## src/rtl/instr_fetch_pkg.sv

```systemverilog
// Shared ISA definitions for the instruction-fetch front end.
// Holds the control-flow opcodes (also used by the decoder), the fetch FSM
// state encoding and small field-extraction helpers.
// Instruction fields: opcode [31:25], cond [24:21], BR pointer register [24:22],
// branch word offset [15:0]. Flag order everywhere is {N,Z,C,V} = bits [3:0],
// so cond bit k tests flag bit k.
package instr_fetch_pkg;

    localparam logic [6:0] OP_B     = 7'b1100000;
    localparam logic [6:0] OP_BCOND = 7'b1100001;
    localparam logic [6:0] OP_BR    = 7'b1100010;
    localparam logic [6:0] OP_HALT  = 7'b1101000;

    typedef enum logic [1:0] {
        ST_FETCH    = 2'd0,
        ST_WAIT_MEM = 2'd1,
        ST_RESOLVE  = 2'd2,
        ST_HALTED   = 2'd3
    } fetch_state_e;

    function automatic logic [6:0] opcode_of(input logic [31:0] instr);
        return instr[31:25];
    endfunction

    function automatic logic [2:0] br_reg_of(input logic [31:0] instr);
        return instr[24:22];
    endfunction

    // A condition of 0000 selects no flag and therefore never fires.
    function automatic logic cond_taken(input logic [31:0] instr, input logic [3:0] flags);
        return |(instr[24:21] & flags);
    endfunction

endpackage

```

## src/rtl/instr_fetch_fifo.sv

```systemverilog
// Two-entry registered FIFO carrying {instruction, pc} to the decoder.
// Ports:
//   clk, rst          clock, synchronous active-high reset (flushes contents)
//   push_i            write request; accepted only when push_ready_o
//   push_data_i       entry to write
//   push_ready_o      fewer than two entries held
//   pop_valid_o       head entry valid
//   pop_data_o        head entry
//   pop_ready_i       consumer takes head when pop_valid_o & pop_ready_i
// Handshake: a transfer happens on a rising edge where valid and ready are both
// high; valid does not depend on ready. Pop while empty is a no-op.
module instr_fetch_fifo #(
    parameter int W = 64
) (
    input  logic         clk,
    input  logic         rst,
    input  logic         push_i,
    input  logic [W-1:0] push_data_i,
    output logic         push_ready_o,
    output logic         pop_valid_o,
    output logic [W-1:0] pop_data_o,
    input  logic         pop_ready_i
);

    logic [W-1:0] mem_q [2];
    logic         wr_ptr_q;
    logic         rd_ptr_q;
    logic [1:0]   count_q;
    logic         do_push;
    logic         do_pop;

    assign push_ready_o = (count_q != 2'd2);
    assign pop_valid_o  = (count_q != 2'd0);
    assign pop_data_o   = mem_q[rd_ptr_q];
    assign do_push      = push_i && push_ready_o;
    assign do_pop       = pop_ready_i && pop_valid_o;

    always_ff @(posedge clk) begin
        if (rst) begin
            wr_ptr_q <= 1'b0;
            rd_ptr_q <= 1'b0;
            count_q  <= 2'd0;
        end else begin
            if (do_push) wr_ptr_q <= ~wr_ptr_q;
            if (do_pop)  rd_ptr_q <= ~rd_ptr_q;
            count_q <= count_q + {1'b0, do_push} - {1'b0, do_pop};
        end
    end

    // Storage needs no reset: count_q gates visibility of every entry.
    always_ff @(posedge clk) begin
        if (do_push) mem_q[wr_ptr_q] <= push_data_i;
    end

endmodule

```

## src/rtl/instr_fetch.sv

```systemverilog
// Instruction-fetch front end: owns the PC, issues one word read at a time to
// instruction memory, resolves B/Bcond/BR/HALT locally and hands every other
// instruction with its PC to the decoder through a 2-entry queue.
// Ports:
//   clk, rst                 clock, synchronous active-high reset
//   imem_req/imem_addr       read request held until imem_ack; address = pc
//   imem_ack/imem_rdata      read completion and fetched word
//   instr_out/instr_pc       queue head instruction and its byte address
//   instr_valid/instr_ready  queue head handshake (pop when both high)
//   br_reg_addr/br_reg_data  register read for BR target (combinational data)
//   flags                    {N,Z,C,V} from execute
//   exec_idle                nothing in flight downstream of the decoder
//   halted                   HALT retired; fetch stopped until rst
//   dbg_state                current fetch FSM state
// Handshakes: imem_req rises and stays high with a stable address until the
// cycle imem_ack is sampled high; imem_ack in any other state is ignored.
module instr_fetch
    import instr_fetch_pkg::*;
#(
    parameter int               ADDR_W   = 32,
    parameter logic [ADDR_W-1:0] PC_RESET = '0
) (
    input  logic              clk,
    input  logic              rst,
    output logic              imem_req,
    output logic [ADDR_W-1:0] imem_addr,
    input  logic              imem_ack,
    input  logic [31:0]       imem_rdata,
    output logic [31:0]       instr_out,
    output logic [ADDR_W-1:0] instr_pc,
    output logic              instr_valid,
    input  logic              instr_ready,
    output logic [2:0]        br_reg_addr,
    input  logic [31:0]       br_reg_data,
    input  logic [3:0]        flags,
    input  logic              exec_idle,
    output logic              halted,
    output logic [1:0]        dbg_state
);

    fetch_state_e      state_q, state_d;
    logic [ADDR_W-1:0] pc_q, pc_d;
    logic [31:0]       instr_q, instr_d;

    logic                 fifo_push;
    logic                 fifo_push_ready;
    logic [ADDR_W+31:0]   fifo_head;

    logic [31:0]       off_src;
    logic [ADDR_W-1:0] br_ofs;
    logic [ADDR_W-1:0] br_target;
    logic [ADDR_W-1:0] pc_plus4;
    logic              unused_bits;

    // One shared target adder: the offset comes from the word being acked
    // (B) or from the latched instruction while resolving (Bcond).
    assign off_src   = (state_q == ST_RESOLVE) ? instr_q : imem_rdata;
    assign br_ofs    = {{(ADDR_W-18){off_src[15]}}, off_src[15:0], 2'b00};
    assign br_target = pc_q + br_ofs;
    assign pc_plus4  = pc_q + ADDR_W'(4);

    assign imem_req  = (state_q == ST_WAIT_MEM);
    assign imem_addr = pc_q;
    assign dbg_state = state_q;
    assign instr_out = fifo_head[ADDR_W+31:ADDR_W];
    assign instr_pc  = fifo_head[ADDR_W-1:0];

    assign unused_bits = ^{br_reg_data[1:0], instr_q[20:16]};

    always_ff @(posedge clk) begin
        if (rst) begin
            state_q <= ST_FETCH;
            pc_q    <= PC_RESET;
            instr_q <= 32'd0;
        end else begin
            state_q <= state_d;
            pc_q    <= pc_d;
            instr_q <= instr_d;
        end
    end

    always_comb begin
        state_d     = state_q;
        pc_d        = pc_q;
        instr_d     = instr_q;
        fifo_push   = 1'b0;
        br_reg_addr = 3'd0;
        halted      = 1'b0;
        case (state_q)
            ST_FETCH: begin
                if (fifo_push_ready) state_d = ST_WAIT_MEM;
            end
            ST_WAIT_MEM: begin
                // A request is only issued with a free slot, and the queue can
                // only drain while waiting, so the push below always fits.
                if (imem_ack) begin
                    case (opcode_of(imem_rdata))
                        OP_B: begin
                            pc_d    = br_target;
                            state_d = ST_FETCH;
                        end
                        OP_BCOND, OP_BR: begin
                            instr_d = imem_rdata;
                            state_d = ST_RESOLVE;
                        end
                        OP_HALT: begin
                            state_d = ST_HALTED;
                        end
                        default: begin
                            fifo_push = 1'b1;
                            pc_d      = pc_plus4;
                            state_d   = ST_FETCH;
                        end
                    endcase
                end
            end
            ST_RESOLVE: begin
                br_reg_addr = br_reg_of(instr_q);
                // Flags and the BR register are only trustworthy once every
                // older instruction has left the queue and retired.
                if (!instr_valid && exec_idle) begin
                    state_d = ST_FETCH;
                    if (opcode_of(instr_q) == OP_BR)
                        pc_d = {br_reg_data[ADDR_W-1:2], 2'b00};
                    else if (cond_taken(instr_q, flags))
                        pc_d = br_target;
                    else
                        pc_d = pc_plus4;
                end
            end
            ST_HALTED: begin
                halted = 1'b1;
            end
            default: state_d = ST_FETCH;
        endcase
    end

    instr_fetch_fifo #(.W(ADDR_W + 32)) u_fifo (
        .clk          (clk),
        .rst          (rst),
        .push_i       (fifo_push),
        .push_data_i  ({imem_rdata, pc_q}),
        .push_ready_o (fifo_push_ready),
        .pop_valid_o  (instr_valid),
        .pop_data_o   (fifo_head),
        .pop_ready_i  (instr_ready)
    );

endmodule

```

## config.mk

```make
export PLATFORM = asap7
export DESIGN_NAME = instr_fetch
export DESIGN_NICKNAME = d
export VERILOG_FILES = /design/src/rtl/instr_fetch_pkg.sv /design/src/rtl/instr_fetch_fifo.sv /design/src/rtl/instr_fetch.sv
export SDC_FILE = /design/constraint.sdc
export NUM_CORES = 1
export LEC_CHECK = 0
export ABC_AREA = 1
export BUFFER_PORTS_ARGS = -buffer_cell BUFx2_ASAP7_75t_R
export CAP_MARGIN = 20
export CORE_MARGIN = 2
export CORE_UTILIZATION = 60
export CORNER = TC
export CTS_BUF_LIST = BUFx16f_ASAP7_75t_R
export CTS_CLUSTER_SIZE = 25
export DETAILED_ROUTE_END_ITERATION = 7
export PLACE_DENSITY = 0.95
export SYNTH_ARGS = -nofsm -noshare
export SYNTH_HDL_FRONTEND = slang
export SYNTH_HIERARCHICAL = 1
export SYNTH_MINIMUM_KEEP_SIZE = 0
export SYNTH_SLANG_ARGS = --single-unit
```

## constraint.sdc

```tcl
# times in ps, capacitances in fF
create_clock -name clk -period 1165 [get_ports clk]
set_clock_uncertainty 15 [all_clocks]
set_input_delay 233 -clock clk [delete_from_list [all_inputs] [get_ports clk]]
set_output_delay 233 -clock clk [all_outputs]
set_load 2 [all_outputs]
```

======== After elaboration in Yosys (flattened, before gate mapping) ========
Memory sizes are Yosys's and may differ from the RTL's. A register that Yosys moved wholly into a read port is not among the register bits.
Index checks and enable logic that the tools add are counted.
operators by class
  reduce and logical (&&, ||, !) cells .... 15
  bitwise operators ....................... 3
  shift operators ......................... 0
  div/mod/pow operators ................... 0
  multiply operators ...................... 0
  equal/unequal tests ..................... 13
  mux-type cells .......................... 21
  $add $sub $neg .......................... 4
  $lt $le $gt $ge ......................... 0
operators with widths
  kind                                                    count
  2-to-1 mux 32 bit                                       4
  case mux 32 bit (2 select lines)                        2
  equality test 7 bit (second input constant)             5
  adder 32 x 3 -> 32 bit (second input constant)          1
  adder 32 bit                                            1
  2-to-1 mux 16 bit                                       1
  2-to-1 mux 1 bit                                        8
  AND reduction 4 bit                                     2
  OR reduction 4 bit                                      2
  2-to-1 mux 2 bit                                        3
  inequality test 2 x 1 -> 1 bit (second input constant)  3
  case mux 2 bit (3 select lines)                         1
  bitwise AND 4 bit                                       1
  equality test 2 bit (second input constant)             2
  inequality test 2 bit (second input constant)           2
  case mux 2 bit (2 select lines)                         1
  nonzero test 2 bit                                      2
  logical AND 1 bit                                       3
  2-to-1 mux 3 bit                                        1
  AND reduction 3 bit                                     1
  nonzero test 3 bit                                      1
  OR reduction 3 bit                                      1
  adder 2 x 1 -> 2 bit                                    1
  equality test 2 x 1 -> 1 bit (second input constant)    1
  other kinds (5)                                         6
word-level totals
  latch bits .............................. 0
  logic and storage cells ................. 63
  output and inout port bits .............. 104
  memories kept ........................... 1
  ROM bits ................................ 0
  memory bits (writable) .................. 128
  input port bits ......................... 73
  bits in registers ....................... 70
memory list
  name          words  width  read ports  clocked after memory_dff  wr ports  line                    source
  u_fifo.mem_q  2      64     1           1                         1         instr_fetch_fifo.sv:25  logic [W-1:0] mem_q [2];

======== Logic depth before layout (Yosys ltp) ========
Gate-level depths: netlist of run 1.
  word-level depth ........................ 8
  depth in mapped cells ................... 18

======== By module ========
Netlist of run 1, hierarchy kept.
modules (own cells, without submodules)
  module            instances  cells each  area each (µm²)  seq. area each (µm²)
  instr_fetch       1          990         106.244          17.204
  instr_fetch_fifo  1          655         84.287           38.783

======== Least setup slack after synthesis of run 1 ========
Ideal clock, no wire load.
  path kind ............................... input -> register
  start point ............................. input port imem_rdata[1]
  end point ............................... register pc_q[14], in the netlist imem_addr[14]
  slack ................................... 623.1 ps
  setup time .............................. 20.6 ps
  arrival time ............................ 506.3 ps
  stages on the path ...................... 13
  path through ............................ INVx1 OAI21x1 NAND2x1 FAx1 NAND3x1 OAI21x1 INVx1 NOR2x1 INVx2 NAND2x1 AND2x2 OR3x1 AOI21x1
on the way
  word-level cells in the longest chain between the ends .. 6
  elaborated cells on any way between the ends .. 8
  those cells by class .................... 1 x add/sub; 7 x mux
RTL lines
  what                                  line                source
  start, declared                       instr_fetch.sv:28   input logic [31:0] imem_rdata,
  2-to-1 mux 16 bit (*)                 instr_fetch.sv:57   assign off_src = (state_q == ST_RESOLVE) ? instr_q : imem_rdata;
  adder 32 bit (*)                      instr_fetch.sv:59   assign br_target = pc_q + br_ofs;
  2-to-1 mux 32 bit                     instr_fetch.sv:125  else if (cond_taken(instr_q, flags))
  2-to-1 mux 32 bit                     instr_fetch.sv:123  if (opcode_of(instr_q) == OP_BR)
  2-to-1 mux 32 bit                     instr_fetch.sv:121  if (!instr_valid && exec_idle) begin
  case mux 32 bit (2 select lines) (*)  instr_fetch.sv:89   case (state_q)
  end signal, assigned                  instr_fetch.sv:77   pc_q <= pc_d;
  end, declared                         instr_fetch.sv:42   logic [ADDR_W-1:0] pc_q, pc_d;
Every way passes the cells marked *; elsewhere a longest branch is shown, timed or not. The select of a mux whose other input is x is not followed.
A chain may end at the register's enable or synchronous reset.

==> results of run 1 <==
synth_stat cells, types with 2 or more instances:
| library cell | number | area, µm² |
|---|---|---|
| AO221x1 | 2 | 0.292 |
| AND5x1 | 2 | 0.233 |
| INVx1 | 213 | 9.32 |
| BUFx12f | 8 | 2.10 |
| NOR3x1 | 7 | 1.12 |
| INVx3 | 2 | 0.146 |
| XOR2x2 | 32 | 5.13 |
| AO31x2 | 2 | 0.467 |
| OAI21x1 | 67 | 7.81 |
| NOR2x2 | 11 | 1.60 |
| AO21x2 | 50 | 5.10 |
| AND2x2 | 24 | 2.10 |
| AOI22x1 | 10 | 1.46 |
| NAND2x2 | 9 | 1.31 |
| BUFx3 | 8 | 0.700 |
| OA21x2 | 67 | 6.84 |
| NOR2x1 | 289 | 25.3 |
| AND4x1 | 3 | 0.306 |
| BUFx4f | 5 | 0.583 |
| AOI21x1 | 141 | 16.4 |
| AOI221x1 | 2 | 0.408 |
| BUFx6f | 15 | 2.19 |
| AND3x1 | 31 | 2.71 |
| OA211x2 | 4 | 0.467 |
| AO21x1 | 230 | 20.1 |
| INVx2 | 4 | 0.233 |
| BUFx2 | 53 | 3.86 |
| OR2x2 | 2 | 0.175 |
| NAND3x1 | 24 | 3.85 |
| DFFHQNx1 | 192 | 56.0 |
| NAND2x1 | 119 | 10.4 |
| OR3x1 | 10 | 0.875 |
kinds of logic (layout without fill, tap and decap cells):
family                   Yosys count  count (layout)  synth area share
flip-flops                       192             192             0.294
AND/OR/NAND/NOR                  531             531             0.262
adder cells (fa/ha/maj)            2               2           0.00176
buffers and inverters            309             433             0.101
other                              1               6          0.000230
XOR/XNOR                          32              32            0.0269
AO/OA/AOI/OAI                    578             578             0.314
layout by cell type, fill, tap and decap left out, types with 4 or more instances in the layout:
cell	instances
NAND2x1	119
INVx2	5
NAND2x2	9
AOI22x1	10
OR3x1	10
TIELOx1	6
INVx1	214
XOR2x2	32
OA211x2	4
NOR2x1	289
OA21x2	67
AOI21x1	141
BUFx16f	18
DFFHQNx1	191
NAND3x1	24
NOR3x1	7
AND3x1	31
BUFx3	9
OAI21x1	67
BUFx2	172
NOR2x2	11
AO21x2	50
AO21x1	230
AND2x2	24
per-layer routing:
layer / global-route usage / vias up / part of all wire / routed length, µm
M1: - / 5551 / - / -
M4: 0.0540 / 127 / 0.16 / 698
M7: 0 / - / 0 / 0
M5: 0.0269 / 2 / 0.037 / 159
M3: 0.213 / 991 / 0.47 / 2030
M6: 0 / 0 / 0.00046 / 2
M2: 0.227 / 7384 / 0.33 / 1420
cell type report:
| type | instances | area, µm² | share of cell area |
|---|---|---|---|
| inverter | 220 | 9.78 | 0.0474 |
| clock buffer | 18 | 5.77 | 0.0280 |
| tap | 130 | 3.79 | 0.0184 |
| clock inverter | 14 | 2.08 | 0.0101 |
| multi-input combinational | 1143 | 115 | 0.559 |
| sequential | 192 | 56.0 | 0.271 |
| tie | 6 | 0.262 | 0.00127 |
| timing repair buffer | 181 | 13.3 | 0.0646 |
worst reg2reg max path, stage delays in order (launching register included):
cell      delay [ps]
DFFHQNx1         131
INVx3             75
NAND2x2           90
NAND2x1           42
NAND2x2           71
XOR2x2            66
NAND2x1           30
INVx1             15
NAND2x1           19
NOR2x1            22
NAND2x1           21
INVx1             15
OAI21x1           12
AOI21x1           16
OAI21x1           19
AOI21x1           13
sequential cells by signal, summed over array words and instances, names as in the netlist, named ones only:
register and count:
u_fifo/mem_q 128, u_fifo/count_q 2, dbg_state 2, u_fifo/wr_ptr_q 1, imem_addr 30, u_fifo/rd_ptr_q 1, instr_q 27
worst paths after layout:
path,to,cells past startpoint
hold / removal,instr_q[25],1
hold reg to reg,instr_q[25],1
setup / recovery,instr_pc[21],4
setup reg to reg,imem_addr[31],15
power breakdown:
| group | internal (mW) | switching (mW) | total (mW) | leakage, nW |
|---|---|---|---|---|
| Sequential | 0.321 | 0.0627 | 0.384 | 43.4 |
| Clock | 0.113 | 0.0886 | 0.202 | 11.0 |
| Combinational | 0.184 | 0.191 | 0.375 | 123 |
| Total | 0.618 | 0.342 | 0.960 | 177 |
==> impl_metrics.toml, run 1 <==
[run_status]
status = "finished, final reports clean"

[worst_setup_path]
path_cells = "BUFx3 > NOR2x1 > AO21x1 > BUFx2"
crit_path_end_kind = "primary output"
path_max_fanout = 68
required_ps = 917
cpLargestDelayFamily = "flip-flops"
startpoint_type = "flop"
r2r_slack_ps = 482
path_class = "flop to primary output"
r2r-start = "dbg_state[1]"
path_buf_inv = 2
critPathMaxStageDelay_ps = 139
cp.arrival_ps = 436
cp_slowest_cell = "DFFHQNx3"

[timing]
max-slew-margin-rel = 0.167
finalSetupViolCount = 0
setup_ws_ps = 481
tns_ps = 0
fmax_mhz = 1460
rsz0062_at_grt = "no"
maxSlewViolCount = 0
period_needed_ps = 684
tightest_slew_ps = 267
fin_crit_sh = 0.587
fin_hold_ws_ps = 38.6
finalHoldViolCount = 0

[floorplanning]
die_h_um = 21.8
start_util = 0.611
die_area_um2 = 476
ioPinCount = 177
fp.coreArea_um2 = 312
fp.dieW_um = 21.8
rows = 65

[clock_network]
cts-root-buf = "BUFx16f"
cts_buffer_depth = 2
cts_hold_buf = 0
cts_tree = "done"
clock_sinks = 192
ctsResizeCount = 0
clock_latency_ps = 64
clk_pin_slew_ps = 16
cts-htree-levels = 4
postCtsSetupBuffers = 0
cts_made_buffers = 17

[final_layout]
final_nets = 1835
final_cell_count_no_fill = 1904
syn_to_final_growth_pct = 8.29
fill_cells = 1384
fin_area_um2 = 206
layout-drive-gt1-share = 0.238
n_antenna_cell = 0
utilization = 0.662

[synth]
ys.flop_type = "DFFHQNx1"
netlist_area_um2 = 191
async_flop_share = 0
yosysUniqueCellTypes = 39
ys_seq_area_frac = 0.294
synth_warnings = 33
ys_ff_latch = 192
syn-instance-count = 1645
synth_area_per_cell_um2 = 0.116

[place]
place_ws_ps = 501
post_dp_cell_area_um2 = 198
gp_congestion = 0.608
port_buffers = 172
dpl.hpwl_um = 3310
dp_cells = 1872

[global_routing]
grt_max_degree = 69
grt_overflow_total = 0
grt_pass1_wl_um = 6690
grt.total_usage = 0.107
grt_pass1_vias = 13024

[power_and_ir_drop]
total_power_uw = 960
irDropWorstVdd_mv = 1.85
p_leak_nw = 177
p_per_area_mw_per_mm2 = 4650

[run]
drv_cap = 0

[detailed_routing]
wl_um = 4320
vias = 14055
viasPerCell = 7.38
ant_nets = 0
drc = 0
drtPass1Iterations = 4
avgRoutedWirePerCell_um = 2.27
drtIter0Drc = 381

[hold_path]
hold_path.class = "flop to flop"
hp-start = "instr_q[25]"
Power figures use the tool's default switching activity.
==> inputs of run 2 (changes only) <==
==> constraint.sdc (replaced) <==
# times in ps, capacitances in fF
create_clock -name clk -period 640 [get_ports clk]
set_clock_uncertainty 15 [all_clocks]
set_input_delay 128 -clock clk [delete_from_list [all_inputs] [get_ports clk]]
set_output_delay 128 -clock clk [all_outputs]
set_load 2 [all_outputs]
==> impl_metrics.toml, run 2 (synthesized netlist as in run 1, its figures left out) <==
[timing]
fin_crit_sh = 0.851
fmax_mhz = 1840
tns_ps = 0
finalHoldViolCount = 0
max-slew-margin-rel = 0.312
rsz0062_at_grt = "no"
finalSetupViolCount = 0
tightest_slew_ps = 220
period_needed_ps = 545
maxSlewViolCount = 0

[clock_network]
cts-htree-levels = 4
clock_sinks = 192
postCtsSetupBuffers = 0
cts-root-buf = "BUFx16f"
clock_latency_ps = 64
cts_made_buffers = 17
ctsResizeCount = 0
clk_pin_slew_ps = 14
cts_buffer_depth = 2
cts_hold_buf = 0
cts_tree = "done"

[final_layout]
top_register = "u_fifo/mem_q"
fin_area_um2 = 208
final_nets = 1848
final_common_cell = "NOR2x1"
syn_to_final_growth_pct = 9.18
multi_input_comb_area_um2 = 115
n_antenna_cell = 0
layout-drive-gt1-share = 0.244
final_cell_count_no_fill = 1917
register_area_um2 = 56.0
mostFrequentLayoutCells = "NOR2x1, AO21x1, INVx1"
fill_cells = 1375
largest_register_ffs = 128

[run]
drv_cap = 0

[floorplanning]
die_h_um = 21.8
rows = 65
fp.dieW_um = 21.8
ioPinCount = 177
die_area_um2 = 476
fp.coreArea_um2 = 312
start_util = 0.611

[worst_setup_path]
crit_path_end_kind = "flop"
path_buf_inv = 2
reg2reg_depth = 15
path_max_fanout = 27
cp.depth = 15
r2r-start = "dbg_state[1]"
path_class = "flop to flop"
timing.critical_path.to = "imem_addr[27]"
startpoint = "dbg_state[1]"
critPathMaxStageDelay_ps = 75
r2r_slack_ps = 95
startpoint_type = "flop"
cpLargestDelayFamily = "simple AND/OR/NAND/NOR gates"
cp_slowest_cell = "DFFHQNx1"
required_ps = 679
cp.arrival_ps = 583
path_cells = "INVx3 > NAND2x2 > NAND2x1 > NAND2x2 > XOR2x2 > NAND2x1 > INVx1 > NAND2x1 > NOR2x1 > NAND2x1 > NOR2x2 > NOR2x1 > AOI21x1 > NAND2x1 > AOI21x1"
r2r_end = "imem_addr[27]"
crit_top_cell = "NAND2x1"

[detailed_routing]
avgRoutedWirePerCell_um = 2.27
wl_um = 4360
viasPerCell = 7.43
drtIter0Drc = 310
drtPass1Iterations = 4
ant_nets = 0
drc = 0
vias = 14239

[place]
gp_congestion = 0.644
dp_cells = 1885
port_buffers = 172
dpl.hpwl_um = 3400
post_dp_cell_area_um2 = 200

[power_and_ir_drop]
p_leak_nw = 181
irDropWorstVdd_mv = 3.62
total_power_mw = 1.76
p_per_area_mw_per_mm2 = 8460

[run_status]
status = "finished, final reports clean"

[global_routing]
grt_overflow_total = 0
grt.total_usage = 0.108
grt_pass1_wl_um = 6730
grt_pass1_vias = 13096
grt_max_degree = 69

[hold_path]
hold_depth = 1
hold_path.class = "flop to flop"
run 2: cell count changes in the layout (fill, tap and decap cells not counted):
| cell | before | now |
|---|---|---|
| BUFx10 | 0 | 1 |
| BUFx3 | 9 | 16 |
| BUFx6f | 0 | 5 |
| CKINVDCx5p33 | 3 | 1 |
| CKINVDCx6p67 | 0 | 1 |
| CKINVDCx8 | 0 | 1 |
| INVx1 | 214 | 213 |
| INVx6 | 3 | 2 |
| INVx8 | 2 | 4 |
run 2: power breakdown:
group | internal, mW | switching (mW) | leakage [nW] | total (mW)
logic | 0.337 | 0.355 | 127 | 0.692
clock network | 0.208 | 0.167 | 11.4 | 0.376
registers | 0.584 | 0.109 | 43.4 | 0.693
total | 1.13 | 0.631 | 181 | 1.76
run 2: final cells by class:
type	count	share of cell area
tap	130	0.0182
clock inverter	14	0.0108
multi-input combinational	1143	0.554
timing repair buffer	194	0.0715
inverter	220	0.0470
tie	6	0.00126
clock buffer	18	0.0278
sequential	192	0.269
run 2: through the flow:
stage               worst slack (ps)  utilization  hold slack (ps)
CTS                              101        0.667             38.6
global route                    78.7        0.667             40.9
detailed placement               104        0.641             38.5
global placement                 110        0.641             38.4
finish                          95.5        0.667             38.5
floorplan                        203            -             36.2
run 2: how the worst min path moves through the flow:
stage | slack (ps) | from | endpoint
2_1_floorplan | 36 | instr_q[25] | instr_q[25]
3_3_place_gp | 38 | instr_q[25] | instr_q[25]
3_5_place_dp | 39 | instr_q[25] | instr_q[25]
4_1_cts | 39 | instr_q[25] | instr_q[25]
5_1_grt | 41 | instr_q[25] | instr_q[25]
6_report | 39 | instr_q[25] | instr_q[25]
run 2: routing by layer:
layer,up-vias,share of wire,wire length (µm),global-route usage
M4,142,0.16,689,0.0525
M2,7446,0.33,1420,0.226
M5,4,0.034,147,0.0260
M6,0,0,0,0
M3,1070,0.48,2100,0.219
M7,-,0,0,0
M1,5577,-,-,-
==> inputs of run 3 (changes only) <==
--- a/config.mk
+++ b/config.mk
@@ -9,12 +9,11 @@
 export BUFFER_PORTS_ARGS = -buffer_cell BUFx2_ASAP7_75t_R
 export CAP_MARGIN = 20
 export CORE_MARGIN = 2
-export CORE_UTILIZATION = 60
+export CORE_UTILIZATION = 45
 export CORNER = TC
-export CTS_BUF_LIST = BUFx16f_ASAP7_75t_R
 export CTS_CLUSTER_SIZE = 25
 export DETAILED_ROUTE_END_ITERATION = 7
-export PLACE_DENSITY = 0.95
+export PLACE_DENSITY = 0.78
 export SYNTH_ARGS = -nofsm -noshare
 export SYNTH_HDL_FRONTEND = slang
 export SYNTH_HIERARCHICAL = 1
==> impl_metrics.toml, run 3 (synthesized netlist as in run 1, its figures left out) <==
[place]
place_ws_ps = 118
dp_cells = 1901
port_buffers = 172
gp_congestion = 0.593
dpl.hpwl_um = 3450
post_dp_cell_area_um2 = 200

[detailed_routing]
vias = 13950
viasPerCell = 7.22
wl_m2_um = 1600
drtPass1Iterations = 6
dr_wl_m3_um = 2090
drc = 0
wl_um = 4400
m4_length_um = 536
avgRoutedWirePerCell_um = 2.28
ant_nets = 0
drtIter0Drc = 296

[power_and_ir_drop]
irDropWorstVdd_mv = 4.04
clkPwrFrac = 0.187
p_per_area_mw_per_mm2 = 8200
power_switching_uw = 596
pwr-share-seq = 0.407
swShare = 0.353
p_int_mw = 1.09
total_power_mw = 1.69
p_comb_frac = 0.405
p_leak_nw = 178

[timing]
tns_ps = 0
period_needed_ps = 515
max-slew-margin-rel = 0.331
rsz0062_at_grt = "no"
maxSlewViolCount = 0
finalHoldViolCount = 0
fmax_mhz = 1940
finalSetupViolCount = 0
fin_crit_sh = 0.805
setup_ws_ps = 125
tightest_slew_ps = 214

[clock_network]
cts_buffer_depth = 2
ctsResizeCount = 0
postCtsSetupBuffers = 0
cts_tree = "done"
cts-htree-levels = 4
cts-root-buf = "BUFx4"
cts_hold_buf = 0
clock_sinks = 192
cts_made_buffers = 17
clk_pin_slew_ps = 18
clock_latency_ps = 92

[hold_path]
hp-start = "instr_q[25]"
hold_path.class = "flop to flop"

[final_layout]
final_common_cell = "NOR2x1"
mostFrequentLayoutCells = "NOR2x1, AO21x1, INVx1"
syn_to_final_growth_pct = 8.12
final_cell_count_no_fill = 1931
largest_register_ffs = 128
layout-drive-gt1-share = 0.241
fin_area_um2 = 206
fill_cells = 2092
final_nets = 1844
n_antenna_cell = 0
top_register = "u_fifo/mem_q"

[worst_setup_path]
crit_path_end_kind = "primary output"
r2r_slack_ps = 132
required_ps = 497
path_class = "flop to primary output"
timing.critical_path.to = "instr_out[9]"
r2r-start = "dbg_state[0]"
reg2reg_depth = 14
path_max_fanout = 68
r2r_end = "imem_addr[29]"
cp.arrival_ps = 372
startpoint_type = "flop"

[floorplanning]
start_util = 0.459
fp.dieW_um = 24.6
die_h_um = 24.6
fp.coreArea_um2 = 416
rows = 75
ioPinCount = 177
die_area_um2 = 604

[run]
drv_cap = 0

[global_routing]
grt.total_usage = 0.0867
grt_overflow_total = 0
grt_pass1_wl_um = 6780
grt_pass1_vias = 12830
grt_max_degree = 70

[run_status]
status = "finished, final reports clean"
-- run 3: cell count changes in the layout (fill, tap and decap cells not counted), moves of 2 or more --
cell and change:
BUFx16f -18, BUFx10 +16, INVx8 -4, BUFx24 +3, BUFx3 -3, INVx6 +3
BUFx4f +2, INVx5 -2
-- run 3: through the flow --
stage,hold WS (ps),utilization
after floorplan,36.2,-
after global placement,38.2,0.482
after detailed placement,39.0,0.482
after CTS,37.7,0.496
after global routing,33.0,0.496
final,38.7,0.496
-- run 3: area by class of cell --
| class | count | area, µm² | share of cell area |
|---|---|---|---|
| repair buffers | 190 | 14.4 | 0.0699 |
| well taps | 150 | 4.37 | 0.0212 |
| multi-input cells | 1143 | 115 | 0.560 |
| flip-flops and latches | 192 | 56.0 | 0.272 |
| clock buffers | 24 | 5.19 | 0.0252 |
| inverters | 220 | 9.78 | 0.0475 |
| tie cells | 6 | 0.262 | 0.00127 |
| clock inverters | 6 | 0.685 | 0.00333 |
-- run 3: layer usage --
| metal | GRT usage | vias up | part of all wire |
|---|---|---|---|
| M6 | 0 | 2 | 0 |
| M1 | - | 5567 | - |
| M2 | 0.185 | 7411 | 0.36 |
| M3 | 0.172 | 824 | 0.48 |
| M5 | 0.0259 | 2 | 0.038 |
| M7 | 0 | - | 0 |
| M4 | 0.0405 | 144 | 0.12 |
-- run 3: how the worst min path moves through the flow --
stage                                      to  cells after the start
after global placement            instr_q[25]                      1
after CTS                 u_fifo/mem_q[1][61]                      2
after floorplan                   instr_q[25]                      1
final                             instr_q[25]                      1
after global routing      u_fifo/mem_q[0][49]                      2
after detailed placement          instr_q[25]                      1
-- run 3: power by group through the flow --
stage / combinational, mW / clock (mW) / sequential, mW
6_report: 0.685 / 0.316 / 0.688
5_1_grt: 0.723 / 0.330 / 0.696
4_1_cts: 0.691 / 0.319 / 0.689
3_5_place_dp: 0.686 / 0 / 0.702
3_3_place_gp: 0.680 / 0 / 0.700
2_1_floorplan: 0.564 / 0 / 0.686
-- run 3: critical path, stage by stage (launching register included) --
cell and delay [ps]:
DFFHQNx3 96, BUFx6f 49, NOR2x1 30, AO21x1 28
BUFx2 23
